`src/rtl/frame_decode_if.sv`:
```
// ISO14443A sequence types and the frame_decode bus interface.
//
// ISO14443A_pkg::PCDBitSequence - one decoded PCD sequence (X, Y, Z, ERROR).
//
// frame_decode_if groups the sequence input side and the decoded frame
// output side of frame_decode.
//   seq, seq_valid, idle    : from sequence_decode
//   soc, eoc, error         : one-cycle frame event pulses
//   data, data_valid        : decoded frame bit and its strobe
//   bit_count               : data bits emitted since the last soc
// modport master drives the sequence side; modport slave is the decoder.

package ISO14443A_pkg;
  typedef enum logic [1:0] {
    SEQ_X     = 2'd0,
    SEQ_Y     = 2'd1,
    SEQ_Z     = 2'd2,
    SEQ_ERROR = 2'd3
  } PCDBitSequence;
endpackage

interface frame_decode_if;
  import ISO14443A_pkg::*;

  PCDBitSequence seq;
  logic          seq_valid;
  logic          idle;
  logic          soc;
  logic          eoc;
  logic          data;
  logic          data_valid;
  logic          error;
  logic [9:0]    bit_count;

  modport master (
    output seq, seq_valid, idle,
    input  soc, eoc, data, data_valid, error, bit_count
  );

  modport slave (
    input  seq, seq_valid, idle,
    output soc, eoc, data, data_valid, error, bit_count
  );
endinterface

```
`src/rtl/frame_decode.sv`:
```
// frame_decode - turns the ISO14443A PCD sequence stream (X/Y/Z/ERROR)
// into start/end-of-communication events and a stream of frame bits.
//
// Ports:
//   clk  : system clock, rising edge
//   rst  : synchronous active-high reset
//   bus  : frame_decode_if.slave
//          in : seq, seq_valid, idle
//          out: soc, eoc, data, data_valid, error, bit_count (all registered)
//
// Every response is registered and appears exactly one cycle after the
// seq_valid (or idle) cycle that caused it.

module frame_decode
  import ISO14443A_pkg::*;
(
  input  logic          clk,
  input  logic          rst,
  frame_decode_if.slave bus
);

  typedef enum logic [1:0] {
    IDLE,
    SOC_SEEN,
    DATA,
    WAIT_IDLE
  } state_t;

  localparam logic [9:0] COUNT_MAX = 10'd1023;

  state_t     state, state_nxt;
  logic       pending, pending_nxt;
  logic       prev_x, prev_x_nxt;
  logic       soc_q, soc_nxt;
  logic       eoc_q, eoc_nxt;
  logic       err_q, err_nxt;
  logic       dv_q, dv_nxt;
  logic       data_q, data_nxt;
  logic [9:0] count_q, count_nxt;
  logic       emit;

  assign bus.soc        = soc_q;
  assign bus.eoc        = eoc_q;
  assign bus.error      = err_q;
  assign bus.data_valid = dv_q;
  assign bus.data       = data_q;
  assign bus.bit_count  = count_q;

  always_ff @(posedge clk) begin
    if (rst) begin
      state   <= IDLE;
      pending <= 1'b0;
      prev_x  <= 1'b0;
      soc_q   <= 1'b0;
      eoc_q   <= 1'b0;
      err_q   <= 1'b0;
      dv_q    <= 1'b0;
      data_q  <= 1'b0;
      count_q <= 10'd0;
    end else begin
      state   <= state_nxt;
      pending <= pending_nxt;
      prev_x  <= prev_x_nxt;
      soc_q   <= soc_nxt;
      eoc_q   <= eoc_nxt;
      err_q   <= err_nxt;
      dv_q    <= dv_nxt;
      data_q  <= data_nxt;
      count_q <= count_nxt;
    end
  end

  // Each decoded bit is parked in 'pending' and only emitted when the next
  // sequence shows it was not the closing logic 0 of the EOC pattern.
  // prev_x remembers whether the last accepted sequence was X, because
  // Z directly after X is an illegal coding.
  always_comb begin
    state_nxt   = state;
    pending_nxt = pending;
    prev_x_nxt  = prev_x;
    soc_nxt     = 1'b0;
    eoc_nxt     = 1'b0;
    err_nxt     = 1'b0;
    dv_nxt      = 1'b0;
    data_nxt    = 1'b0;
    count_nxt   = count_q;
    emit        = 1'b0;

    case (state)
      IDLE: begin
        if (bus.seq_valid && bus.seq == SEQ_Z) begin
          soc_nxt     = 1'b1;
          count_nxt   = 10'd0;
          pending_nxt = 1'b0;
          prev_x_nxt  = 1'b0;
          state_nxt   = SOC_SEEN;
        end
      end

      SOC_SEEN: begin
        if (bus.seq_valid) begin
          case (bus.seq)
            SEQ_X: begin
              pending_nxt = 1'b1;
              prev_x_nxt  = 1'b1;
              state_nxt   = DATA;
            end
            SEQ_Z: begin
              pending_nxt = 1'b0;
              prev_x_nxt  = 1'b0;
              state_nxt   = DATA;
            end
            default: begin
              err_nxt     = 1'b1;
              pending_nxt = 1'b0;
              state_nxt   = WAIT_IDLE;
            end
          endcase
        end else if (bus.idle) begin
          err_nxt     = 1'b1;
          pending_nxt = 1'b0;
          state_nxt   = IDLE;
        end
      end

      DATA: begin
        if (bus.seq_valid) begin
          case (bus.seq)
            SEQ_X: begin
              emit        = 1'b1;
              pending_nxt = 1'b1;
              prev_x_nxt  = 1'b1;
            end
            SEQ_Z: begin
              if (prev_x) begin
                err_nxt     = 1'b1;
                pending_nxt = 1'b0;
                state_nxt   = WAIT_IDLE;
              end else begin
                emit        = 1'b1;
                pending_nxt = 1'b0;
                prev_x_nxt  = 1'b0;
              end
            end
            SEQ_Y: begin
              // Y with a pending 0 is the EOC pattern; that 0 is not data.
              if (pending) begin
                emit        = 1'b1;
                pending_nxt = 1'b0;
                prev_x_nxt  = 1'b0;
              end else begin
                eoc_nxt     = 1'b1;
                pending_nxt = 1'b0;
                prev_x_nxt  = 1'b0;
                state_nxt   = IDLE;
              end
            end
            default: begin
              err_nxt     = 1'b1;
              pending_nxt = 1'b0;
              state_nxt   = WAIT_IDLE;
            end
          endcase
        end else if (bus.idle) begin
          err_nxt     = 1'b1;
          pending_nxt = 1'b0;
          state_nxt   = IDLE;
        end
      end

      WAIT_IDLE: begin
        if (bus.idle) begin
          state_nxt = IDLE;
        end
      end

      default: begin
        state_nxt = IDLE;
      end
    endcase

    // Emitting releases the bit held before this sequence arrived.
    if (emit) begin
      dv_nxt   = 1'b1;
      data_nxt = pending;
      if (count_q != COUNT_MAX) begin
        count_nxt = count_q + 10'd1;
      end
    end
  end

endmodule

```
`src/flat_wrapper.sv`:
```
// flat-port wrapper written by rule: the top's interface ports become plain ports
module frame_decode_flat import ISO14443A_pkg::*;
  (clk, rst, bus_seq, bus_seq_valid, bus_idle, bus_soc, bus_eoc, bus_data, bus_data_valid, bus_error, bus_bit_count);
  frame_decode_if bus_i ();
  input  logic clk;
  input  logic rst;
  input wire logic [$bits(bus_i.seq)-1:0] bus_seq;
  input wire logic [$bits(bus_i.seq_valid)-1:0] bus_seq_valid;
  input wire logic [$bits(bus_i.idle)-1:0] bus_idle;
  output wire logic [$bits(bus_i.soc)-1:0] bus_soc;
  output wire logic [$bits(bus_i.eoc)-1:0] bus_eoc;
  output wire logic [$bits(bus_i.data)-1:0] bus_data;
  output wire logic [$bits(bus_i.data_valid)-1:0] bus_data_valid;
  output wire logic [$bits(bus_i.error)-1:0] bus_error;
  output wire logic [$bits(bus_i.bit_count)-1:0] bus_bit_count;
  assign bus_i.seq = bus_seq;
  assign bus_i.seq_valid = bus_seq_valid;
  assign bus_i.idle = bus_idle;
  assign bus_soc = bus_i.soc;
  assign bus_eoc = bus_i.eoc;
  assign bus_data = bus_i.data;
  assign bus_data_valid = bus_i.data_valid;
  assign bus_error = bus_i.error;
  assign bus_bit_count = bus_i.bit_count;
  frame_decode u_core (.clk(clk), .rst(rst), .bus(bus_i));
endmodule
```
`config.mk`:
```
export PLATFORM = asap7
export DESIGN_NAME = frame_decode_flat
export DESIGN_NICKNAME = d
export VERILOG_FILES = /design/src/rtl/frame_decode_if.sv /design/src/rtl/frame_decode.sv /design/src/flat_wrapper.sv
export SDC_FILE = /design/constraint.sdc
export NUM_CORES = 1
export LEC_CHECK = 0
export ABC_AREA = 1
export BUFFER_PORTS_ARGS = -buffer_cell BUFx4_ASAP7_75t_R
export CORE_MARGIN = 1
export CORE_UTILIZATION = 47
export CORNER = BC
export CTS_CLUSTER_SIZE = 28
export DETAILED_ROUTE_END_ITERATION = 16
export PLACE_DENSITY = 0.69
export SKIP_LAST_GASP = 1
export SLEW_MARGIN = 15
export SYNTH_ARGS = -nofsm -noshare
export SYNTH_HDL_FRONTEND = slang
export SYNTH_SLANG_ARGS = --single-unit
```
`constraint.sdc`:
```
# times in ps, capacitances in fF
create_clock -name clk -period 330 [get_ports clk]
set_input_delay 49.5 -clock clk [delete_from_list [all_inputs] [get_ports clk]]
set_output_delay 49.5 -clock clk [all_outputs]
set_load 0.5 [all_outputs]
```
==> reports/qor.yml, run 1 <==
routed_wl_um: 314
worstSetupPathType: "reg2reg"
yosys.area.top_type: "DFFHQNx1"
yosysWarnings: 1
antenna_cells: 0
async_flop_share_pct: 0
cts_setup_buffers: 0
post-route-cell-area_um2: 23.30
slew_violations: 0
clock_skew_ps: 2.898
grt-ovfl-total: 0
tightest_slew_ps: 98.98
fin_crit_sh_pct: 55.88
cts-root-buf: "BUFx2"
worstSetupEndpointType: "flip-flop"
cts_made_buffers: 3
drc_errors: 0
drt_iter0_drc: 34
grt_first_pass_wirelength_um: 543
first_pass_iters: 2
netlist_area_um2: 19.84
maxCapViolations: 0
rsz0062_at_grt: "no"
synth_comb_area_leader: "simple AND/OR/NAND/NOR gates"
timing.fmax_mhz: 5423
p_clk_share_pct: 26.7
area_delta_synth_final_pct: 17.42
synth_cell_types: 26
synthSimpleGateAreaFrac_pct: 34.17
synthXorXnorAreaFrac_pct: 3.233
cts_tree: "built"
hold_violations: 0
drive_gt1_share_pct: 30.00
worstPathMaxFanout: 10
synthAdderAreaFrac_pct: 0
coreArea_um2: 39.91
io_pins: 21
maxSlewHeadroom_pct: 69.07
netlist.area_leader.share_pct: 27.92
setup_tns_ps: 0
required_ps: 359
p_int_uw: 155.9
vias: 1323
setup_viol: 0
avgRoutedWirePerCell_um: 1.331
grt_max_degree: 13
grt_pass1_vias: 1332
clock-sinks: 19
fp-row-count: 23
synth_area_per_cell_um2: 0.1167
synth_ff_type: "DFFHQNx1"
hold_buffers: 0
worst_ep_arrival_time_ps: 214
layout_min_cycle_time_ps: 184.4
io_buffers: 20
p_switching_uw: 76.94
yosysMostFrequentCell: "INVx1"
sw_frac_of_total_pct: 33.04
synthCells: 170
placed_cell_area_um2: 22.85
die_h_um: 8.497
via_per_inst: 5.606
p_leak_uw: 0.01451
ir_drop_v: 0.002697
die_w_um: 8.497
power_density_mw_per_mm2: 9994
dp_hpwl_um: 259
synth_nets: 176
globalplace.congestion: 0.4733
worst_setup_hold_path_clk_slew_ps: 27
status: "finished, final reports clean"
ys_seq_elements: 19
combPwrFrac_pct: 29.7
synth_compound_area_share_pct: 24.61
synth.area.top_cells: "DFFHQNx1, NAND2x1, NOR2x1"
min_path_type: "in2reg"
synthTopCellsByCount: "INVx1, NAND2x1, NOR2x1"
cts_resized: 0
start_util_pct: 49.73
cts_buffer_depth: 2
track_usage_pct: 6.089
fin_nets: 197
die_area_um2: 72.20
htree_levels: 1
ant_nets: 0
synth-seq-area-share_pct: 27.92
power_frac_seq_pct: 43.6
worstSetupStartpointType: "flip-flop"
clkLatencyLatePin_ps: 35
[routing by layer]
layer | routed length (um) | vias up | global-route usage (%)
M7 | 0 | - | 0
M6 | 0 | 0 | 0
M5 | 12 | 0 | 2.188
M4 | 26 | 14 | 2.918
M3 | 150 | 44 | 12.15
M2 | 125 | 700 | 12.47
M1 | - | 565 | -
[power by group through the flow]
stage                     registers, uW  logic (uW)  clock network, uW
after floorplan                     105        60.7                  0
after global placement              105        69.1                  0
after detailed placement            105        69.7                  0
after CTS                           102        69.7               63.1
after global routing                102        72.8               65.5
final                               102        69.2               62.1
[critical path: stages (launching register included)]
cell      delay [ps]
DFFHQNx1          59
INVx4             12
NAND2x2           16
NOR2x2            16
INVx3              8
NOR2x2            21
AOI21x1           22
NAND2x1           10
NOR2x1             9
[registers in the layout, summed over array words and instances, names as in the netlist]
signal	cells
u_core.prev_x	1
u_core.bus.soc	1
u_core.pending	1
u_core.bus.data_valid	1
u_core.bus.bit_count	10
u_core.bus.error	1
u_core.bus.data	1
u_core.state	2
u_core.bus.eoc	1
[placed cells by master (no fill, tap or decap), types with 3 or more instances in the layout]
| cell | n |
|---|---|
| AND2x2 | 7 |
| AO21x1 | 6 |
| AOI21x1 | 16 |
| BUFx2 | 3 |
| BUFx4 | 20 |
| DFFHQNx1 | 19 |
| INVx1 | 26 |
| INVx2 | 4 |
| NAND2x1 | 24 |
| NOR2x1 | 22 |
| NOR2x2 | 6 |
| OA21x2 | 5 |
| OAI21x1 | 12 |
| XOR2x2 | 4 |
[layout make-up]
class / count / area (um2)
flip-flops and latches: 19 / 5.540
repair buffers: 20 / 2.041
fillers: 245 / 16.61
multi-input cells: 114 / 12.31
clock buffers: 4 / 0.4520
well taps: 46 / 1.341
inverters: 33 / 1.618
[worst paths after layout]
path	cells past startpoint	end	startpoint	slack, ps
setup / recovery	8	u_core.state[0]	u_core.state[1]	146
hold / removal	2	u_core.bus.bit_count[9]	rst	25
setup reg to reg	8	u_core.state[0]	u_core.state[1]	146
hold reg to reg	1	u_core.bus.data	u_core.pending	41
[kinds of logic (layout without fill, tap and decap cells)]
group,count (synthesis),after routing
AO/OA/AOI/OAI,43,43
XOR/XNOR,4,4
buffers and inverters,37,57
flip-flops,19,19
AND/OR/NAND/NOR,67,67
[per-stage QoR]
| step | cells | util [%] | total power [uW] | hold WS, ps | setup slack (ps) |
|---|---|---|---|---|---|
| 3_3_place_gp | 232 | 57.25 | 174.3 | 40.24 | 137.2 |
| 2_1_floorplan | 170 | - | 165.3 | 38.03 | 154.7 |
| 5_1_grt | 236 | 58.39 | 240.2 | 24.99 | 138.8 |
| 3_5_place_dp | 232 | 57.25 | 174.8 | 40.11 | 134.7 |
| 4_1_cts | 236 | 58.39 | 234.3 | 25.26 | 147.1 |
| 6_report | 236 | 58.39 | 232.9 | 25.40 | 145.6 |
(Power assumes the default switching activity.)
==> inputs of run 2 (changes only) <==
- clock period: 330 -> 170 ps (I/O delays scaled with it)
==> run 2 against run 1 <==
  * Combinational power is 130% higher
  * Register-to-register slack got worse by 140 ps
  * Worst hold slack lost 22 ps
  * Non-clock buffer count up 18
  * Sequential power up 90%
  * Worst setup slack got worse by 140 ps
  * Critical path type unchanged
  * Largest cell class unchanged
==> reports/qor.yml, run 2 (synthesis gave the netlist of run 1 again) <==
status: "finished, final reports clean"
rr_startpoint: "u_core.state[1]"
io_pins: 21  # unchanged
maxSlewHeadroom_pct: 87.33  # +18 points
coreArea_um2: 39.91  # unchanged
worstRegToRegCells: 7  # -1
cts_buffer_depth: 2  # unchanged
via_per_inst: 5.488  # -2.1%
setup_tns_ps: 0  # unchanged
path_cells: "AND2x4, INVx2, NOR2x2, BUFx3, NOR2x1, OAI21x1, AOI21x1"
worst_ep_arrival_time_ps: 186  # -28 ps
hold_buffers: 0  # unchanged
timing.fmax_mhz: 6274  # +16%
io_buffers: 20  # unchanged
die_area_um2: 72.20  # unchanged
hold_violations: 0  # unchanged
worst_setup_hold_path_clk_slew_ps: 24  # -3 ps
antenna_cells: 0  # unchanged
hold_end: "u_core.bus.bit_count[8]"
cts_made_buffers: 3  # unchanged
tightest_slew_ps: 40.53  # -58.44 ps
drive_gt1_share_pct: 37.02  # +7.0 points
avgRoutedWirePerCell_um: 1.327  # -0.28%
final_cell_mix: "INVx1, NAND2x1, NOR2x1, BUFx4"
cts_tree: "built"
htree_levels: 1  # unchanged
grt_first_pass_wirelength_um: 592  # +9.0%
grt_pass1_vias: 1368  # +2.7%
drt_iter0_drc: 7  # -79%
setup_viol: 0  # unchanged
worstSetupEndpointType: "flip-flop"
clock_skew_ps: 2.888  # -0.01035 ps
cp_slowest_cell: "DFFHQNx2"
ant_nets: 0  # unchanged
route.layer.m2.wl_um: 144  # +15%
required_ps: 196  # -163 ps
holdCritStartpoint: "rst"
first_pass_iters: 2  # unchanged
cp-startpoint: "u_core.state[1]"
clkLatencyLatePin_ps: 34  # about the same
fin_crit_sh_pct: 93.76  # +38 points
clock-sinks: 19  # unchanged
r2r-end: "u_core.bus.bit_count[4]"
power_density_mw_per_mm2: 17620  # +76%
start_util_pct: 49.73  # unchanged
fp-row-count: 23  # unchanged
min_path_type: "in2reg"
vias: 1394  # +5.4%
n_fill_cell: 216  # -12%
m3_length_um: 157  # +4.7%
area_delta_synth_final_pct: 25.28
largest_register_ffs: 10  # unchanged
mostFrequentLayoutCell: "INVx1"
rsz0062_at_grt: "no"
p_leak_uw: 0.01682  # +16%
cts-root-buf: "BUFx2"
worstSetupStartpointType: "flip-flop"
routed_wl_um: 337  # +7.3%
whs_path_depth: 2  # unchanged
cts_resized: 0  # unchanged
die_h_um: 8.497  # unchanged
maxCapViolations: 0  # unchanged
grt_max_degree: 11  # -2
track_usage_pct: 6.612  # +0.52 points
fin_util_pct: 62.29  # +3.9 points
die_w_um: 8.497  # unchanged
worstPathMaxFanout: 6  # -4
ir_drop_v: 0.005868  # +120%
dp_hpwl_um: 296.5  # +14%
grt-ovfl-total: 0  # unchanged
drc_errors: 0  # unchanged
r2r_slack_ps: 11  # -135 ps
layout_min_cycle_time_ps: 159.4  # -24.99 ps
wl_m4_um: 25  # -3.8%
slew_violations: 0  # unchanged
globalplace.congestion: 0.4912  # +3.8%
worstSetupPathType: "reg2reg"
cts_setup_buffers: 0  # unchanged
fin_nets: 215  # +9.1%
cpPeakStageDelay_ps: 53  # -6 ps
==> run 2: cell count changes in the layout (fill, tap and decap cells not counted), sizes merged <==
cell / delta
BUF: +18
==> run 2: through the flow <==
| step | area, um2 | worst slack [ps] | power (uW) | hold WS [ps] | cells |
|---|---|---|---|---|---|
| finish | 24.86 | 10.60 | 438.1 | 3.464 | 254 |
| global placement | 24.57 | 9.474 | 359.8 | 41.81 | 250 |
| floorplan | 19.93 | 1.177 | 324.8 | 38.03 | 170 |
| CTS | 24.86 | 10.04 | 441.1 | 2.964 | 254 |
| detailed placement | 24.57 | 8.959 | 360.8 | 41.97 | 250 |
| global route | 24.86 | 3.637 | 452.4 | 2.429 | 254 |
==> run 2: layer usage <==
metal | GRT usage [%] | share of wire, % | up-vias
M4 | 1.906 | 7.4 | 13
M5 | 2.000 | 2.7 | 0
M2 | 15.99 | 43 | 731
M7 | 0 | 0 | -
M6 | 0 | 0 | 0
M1 | - | - | 601
M3 | 12.34 | 47 | 49
==> run 2: worst max-delay path, delay by kind of cell, from the launching register on <==
family                 cells  cell delay (ps)
DFF                        1               53
and+or+nand+nor            3               46
buffers and inverters      2               31
AOI/OAI and AO/OA          2               19
==> run 2: final cells by class <==
class | count | area [um2] | area share (%)
inverters | 33 | 1.618 | 6.510
repair buffers | 38 | 3.674 | 14.78
well taps | 46 | 1.341 | 5.396
flip-flops and latches | 19 | 5.570 | 22.40
multi-input cells | 114 | 12.36 | 49.74
clock buffers | 4 | 0.2916 | 1.173
==> run 2: report_power, final <==
group | switching [uW] | leakage (uW) | internal, uW | total [uW]
Clock | 53.6 | 0.000174 | 31.5 | 85.2
Sequential | 9.36 | 0.00321 | 185 | 194
Combinational | 87.9 | 0.0134 | 70.8 | 159
Total | 151 | 0.0168 | 287 | 438
==> run 2: worst max-delay path by stage <==
stage / endpoint / slack [ps] / depth (start not counted)
finish: u_core.bus.bit_count[4] / 11 / 7
global route: u_core.bus.bit_count[4] / 4 / 8
CTS: u_core.bus.bit_count[4] / 10 / 8
detailed placement: u_core.bus.bit_count[4] / 9 / 6
global placement: u_core.bus.bit_count[5] / 9 / 6
floorplan: u_core.prev_x / 1 / 7
==> inputs of run 3 (changes only) <==
- clock period: 170 -> 150 ps (I/O delays scaled with it)
==> run 3 against run 2 <==
  * The run now ends with negative setup slack unresolved
  * Die area stayed put
  * Cell area up 11%
  * Routed wire length rose by 5.0%
  * Critical path depth rose by 1
  * Sequential power is 13% higher
  * Core utilization increased by 6.9 points
  * Cell count up 9.8%
  * Worst setup slack got worse by 19 ps
  * Worst hold slack gained 6.8 ps
  * Clock skew down 0.30 ps
  * Register-to-register slack got worse by 19 ps
==> reports/qor.yml, run 3 (synthesis gave the netlist of run 1 again) <==
slew_violations: 0  # unchanged
antenna_cells: 0  # unchanged
tightest_slew_ps: 35.85  # -4.682 ps
routed_wl_um: 354  # +5.0%
rr_startpoint: "u_core.state[1]"
setup_viol: 10  # +10
grt_first_pass_wirelength_um: 605  # +2.2%
globalplace.congestion: 0.4805  # -2.2%
htree_levels: 1  # unchanged
grt-ovfl-total: 0  # unchanged
avgRoutedWirePerCell_um: 1.269  # -4.4%
hold_end: "u_core.bus.bit_count[9]"
multi_input_area_um2: 12.42  # +0.47%
grt_util_m4_pct: 1.549  # -0.36 points
rsz0062_at_grt: "yes"
clkLatencyLatePin_ps: 34  # about the same
fp-row-count: 23  # unchanged
clock_skew_ps: 2.592  # -0.2960 ps
cp_slowest_cell: "DFFHQNx2"
cts_tree: "built"
fin_nets: 240  # +12%
via_per_inst: 5.283  # -3.7%
dp_hpwl_um: 296.7  # about the same
clock-sinks: 19  # unchanged
worst_setup_hold_path_clk_slew_ps: 26  # +2 ps
setup_ws_ps: -8.237  # -18.84 ps
path_cells: "INVx4, NAND2x2, NOR2x2, INVx3, NOR2x2, BUFx6f, OAI21x1, AOI21x1"
timing.fmax_mhz: 6320  # +0.73%
min_path_type: "in2reg"
worstPathMaxFanout: 6  # unchanged
drive_gt1_share_pct: 45.92  # +8.9 points
track_usage_pct: 6.673  # +0.061 points
worstSetupPathType: "reg2reg"
power_frac_seq_pct: 38.8  # -5.5 points
grt.busiest_layer: "M2"
r2r-end: "u_core.bus.bit_count[4]"
cpPeakStageDelay_ps: 55  # +2 ps
ant_nets: 0  # unchanged
power_density_mw_per_mm2: 20520  # +16%
holdCritStartpoint: "rst"
layout_min_cycle_time_ps: 158.2  # -1.162 ps
r2r_slack_ps: -8  # -19 ps
use_m2_pct: 15.97  # -0.017 points
grt_pass1_vias: 1406  # +2.8%
cts_made_buffers: 3  # unchanged
start_util_pct: 49.73  # unchanged
first_pass_iters: 2  # unchanged
die_area_um2: 72.20  # unchanged
worst_ep_arrival_time_ps: 183  # -2 ps
final_cell_mix: "BUFx3, NAND2x1, INVx1, NOR2x1, BUFx4"
maxSlewHeadroom_pct: 88.80  # +1.5 points
die_h_um: 8.497  # unchanged
globalRoutem3Util_pct: 12.71  # +0.37 points
p_switching_uw: 182.2  # +21%
p_int_uw: 384.5  # +34%
io_pins: 21  # unchanged
drt_iter0_drc: 22  # +15
area_delta_synth_final_pct: 39.16
drc_errors: 0  # unchanged
largest_register_ffs: 10  # unchanged
cts-root-buf: "BUFx2"
coreArea_um2: 39.91  # unchanged
grt_max_degree: 12  # +1
vias: 1474  # +5.7%
io_buffers: 20  # unchanged
combPwrFrac_pct: 37.1  # +0.9 points
fin_crit_sh_pct: 105.5  # +12 points
status: "finished with violations"
violations: "negative setup slack"
n_fill_cell: 232  # +7.4%
ir_drop_v: 0.005869  # about the same
mostFrequentLayoutCell: "BUFx3"
crit_top_cell: "NOR2x2"
worstSetupStartpointType: "flip-flop"
whs_path_depth: 3  # +1
hold_violations: 0  # unchanged
die_w_um: 8.497  # unchanged
pre_cts_ws_ps: -6.608  # -15.57 ps
maxCapViolations: 0  # unchanged
required_ps: 175  # -21 ps
sw_frac_of_total_pct: 32.15  # -2.3 points
worstRegToRegCells: 8  # +1
p_leak_uw: 0.02073  # +23%
worst_hold_slack_ps: 10.29  # +6.824 ps
cts_buffer_depth: 2  # unchanged
worstSetupEndpointType: "flip-flop"
p_clk_share_pct: 24.1  # +4.7 points
final-seq-area_um2: 5.570  # unchanged
-- run 3: cell types whose count changed in the layout (fill, tap and decap cells not counted), moves of 2 or more --
cell | previous run | this run
INVx2 | 4 | 6
BUFx4f | 0 | 2
BUFx6f | 1 | 5
INVx1 | 26 | 22
BUFx4 | 20 | 18
BUFx3 | 17 | 37
-- run 3: metrics by stage --
step / utilization (%) / cell area, um2 / total power (uW) / setup TNS [ps] / cells
2_1_floorplan: - / 20.02 / 370.3 / -108.4 / 170
3_3_place_gp: 66.31 / 26.46 / 429.6 / -41.58 / 268
3_5_place_dp: 66.31 / 26.46 / 431.8 / -53.95 / 268
4_1_cts: 67.92 / 27.10 / 567.7 / -50.39 / 274
5_1_grt: 69.20 / 27.61 / 584.3 / -128.2 / 279
6_report: 69.20 / 27.61 / 566.8 / -51.84 / 279
-- run 3: power by group through the flow --
stage / Clock [uW] / Combinational (uW) / Sequential, uW
2_1_floorplan: 0 / 138 / 232
3_3_place_gp: 0 / 202 / 228
3_5_place_dp: 0 / 204 / 228
4_1_cts: 139 / 209 / 220
5_1_grt: 145 / 219 / 221
6_report: 137 / 210 / 220
-- run 3: final cells by class --
class,instances,area share (%)
timing repair buffer,63,22.12
inverter,33,6.230
multi-input combinational,114,44.98
clock buffer,4,1.637
sequential,19,20.17
tap,46,4.857
-- run 3: worst max path at each step --
stage | startpoint | endpoint | slack [ps] | depth (start not counted)
global route | u_core.state[1] | u_core.bus.bit_count[4] | -15 | 8
finish | u_core.state[1] | u_core.bus.bit_count[4] | -8 | 8
global placement | u_core.state[1] | u_core.bus.bit_count[7] | -6 | 8
floorplan | u_core.state[1] | u_core.state[0] | -15 | 8
detailed placement | u_core.state[1] | u_core.bus.bit_count[4] | -7 | 8
CTS | u_core.state[1] | u_core.bus.bit_count[4] | -8 | 8
-- run 3: worst max-delay path, delay by kind of cell, from the launching register on --
family | cells | cell delay, ps
buf+inv | 3 | 35
simple gates | 3 | 37
compound gates | 2 | 19
flops | 1 | 55
-- run 3: metal layers --
metal  wire (um)  vias to the layer above
M3           168                       40
M1             -                      651
M7             0                        -
M6             0                        0
M4            18                       15
M5            14                        0
M2           153                      768
-- run 3: timing repair --
action	4_1_cts	5_1_grt
hold buffers	1	0
resized for setup	2	5
pin swaps	6	7
setup buffers	1	5
hold endpoints to repair	2	0
endpoints found under the setup margin	12	18
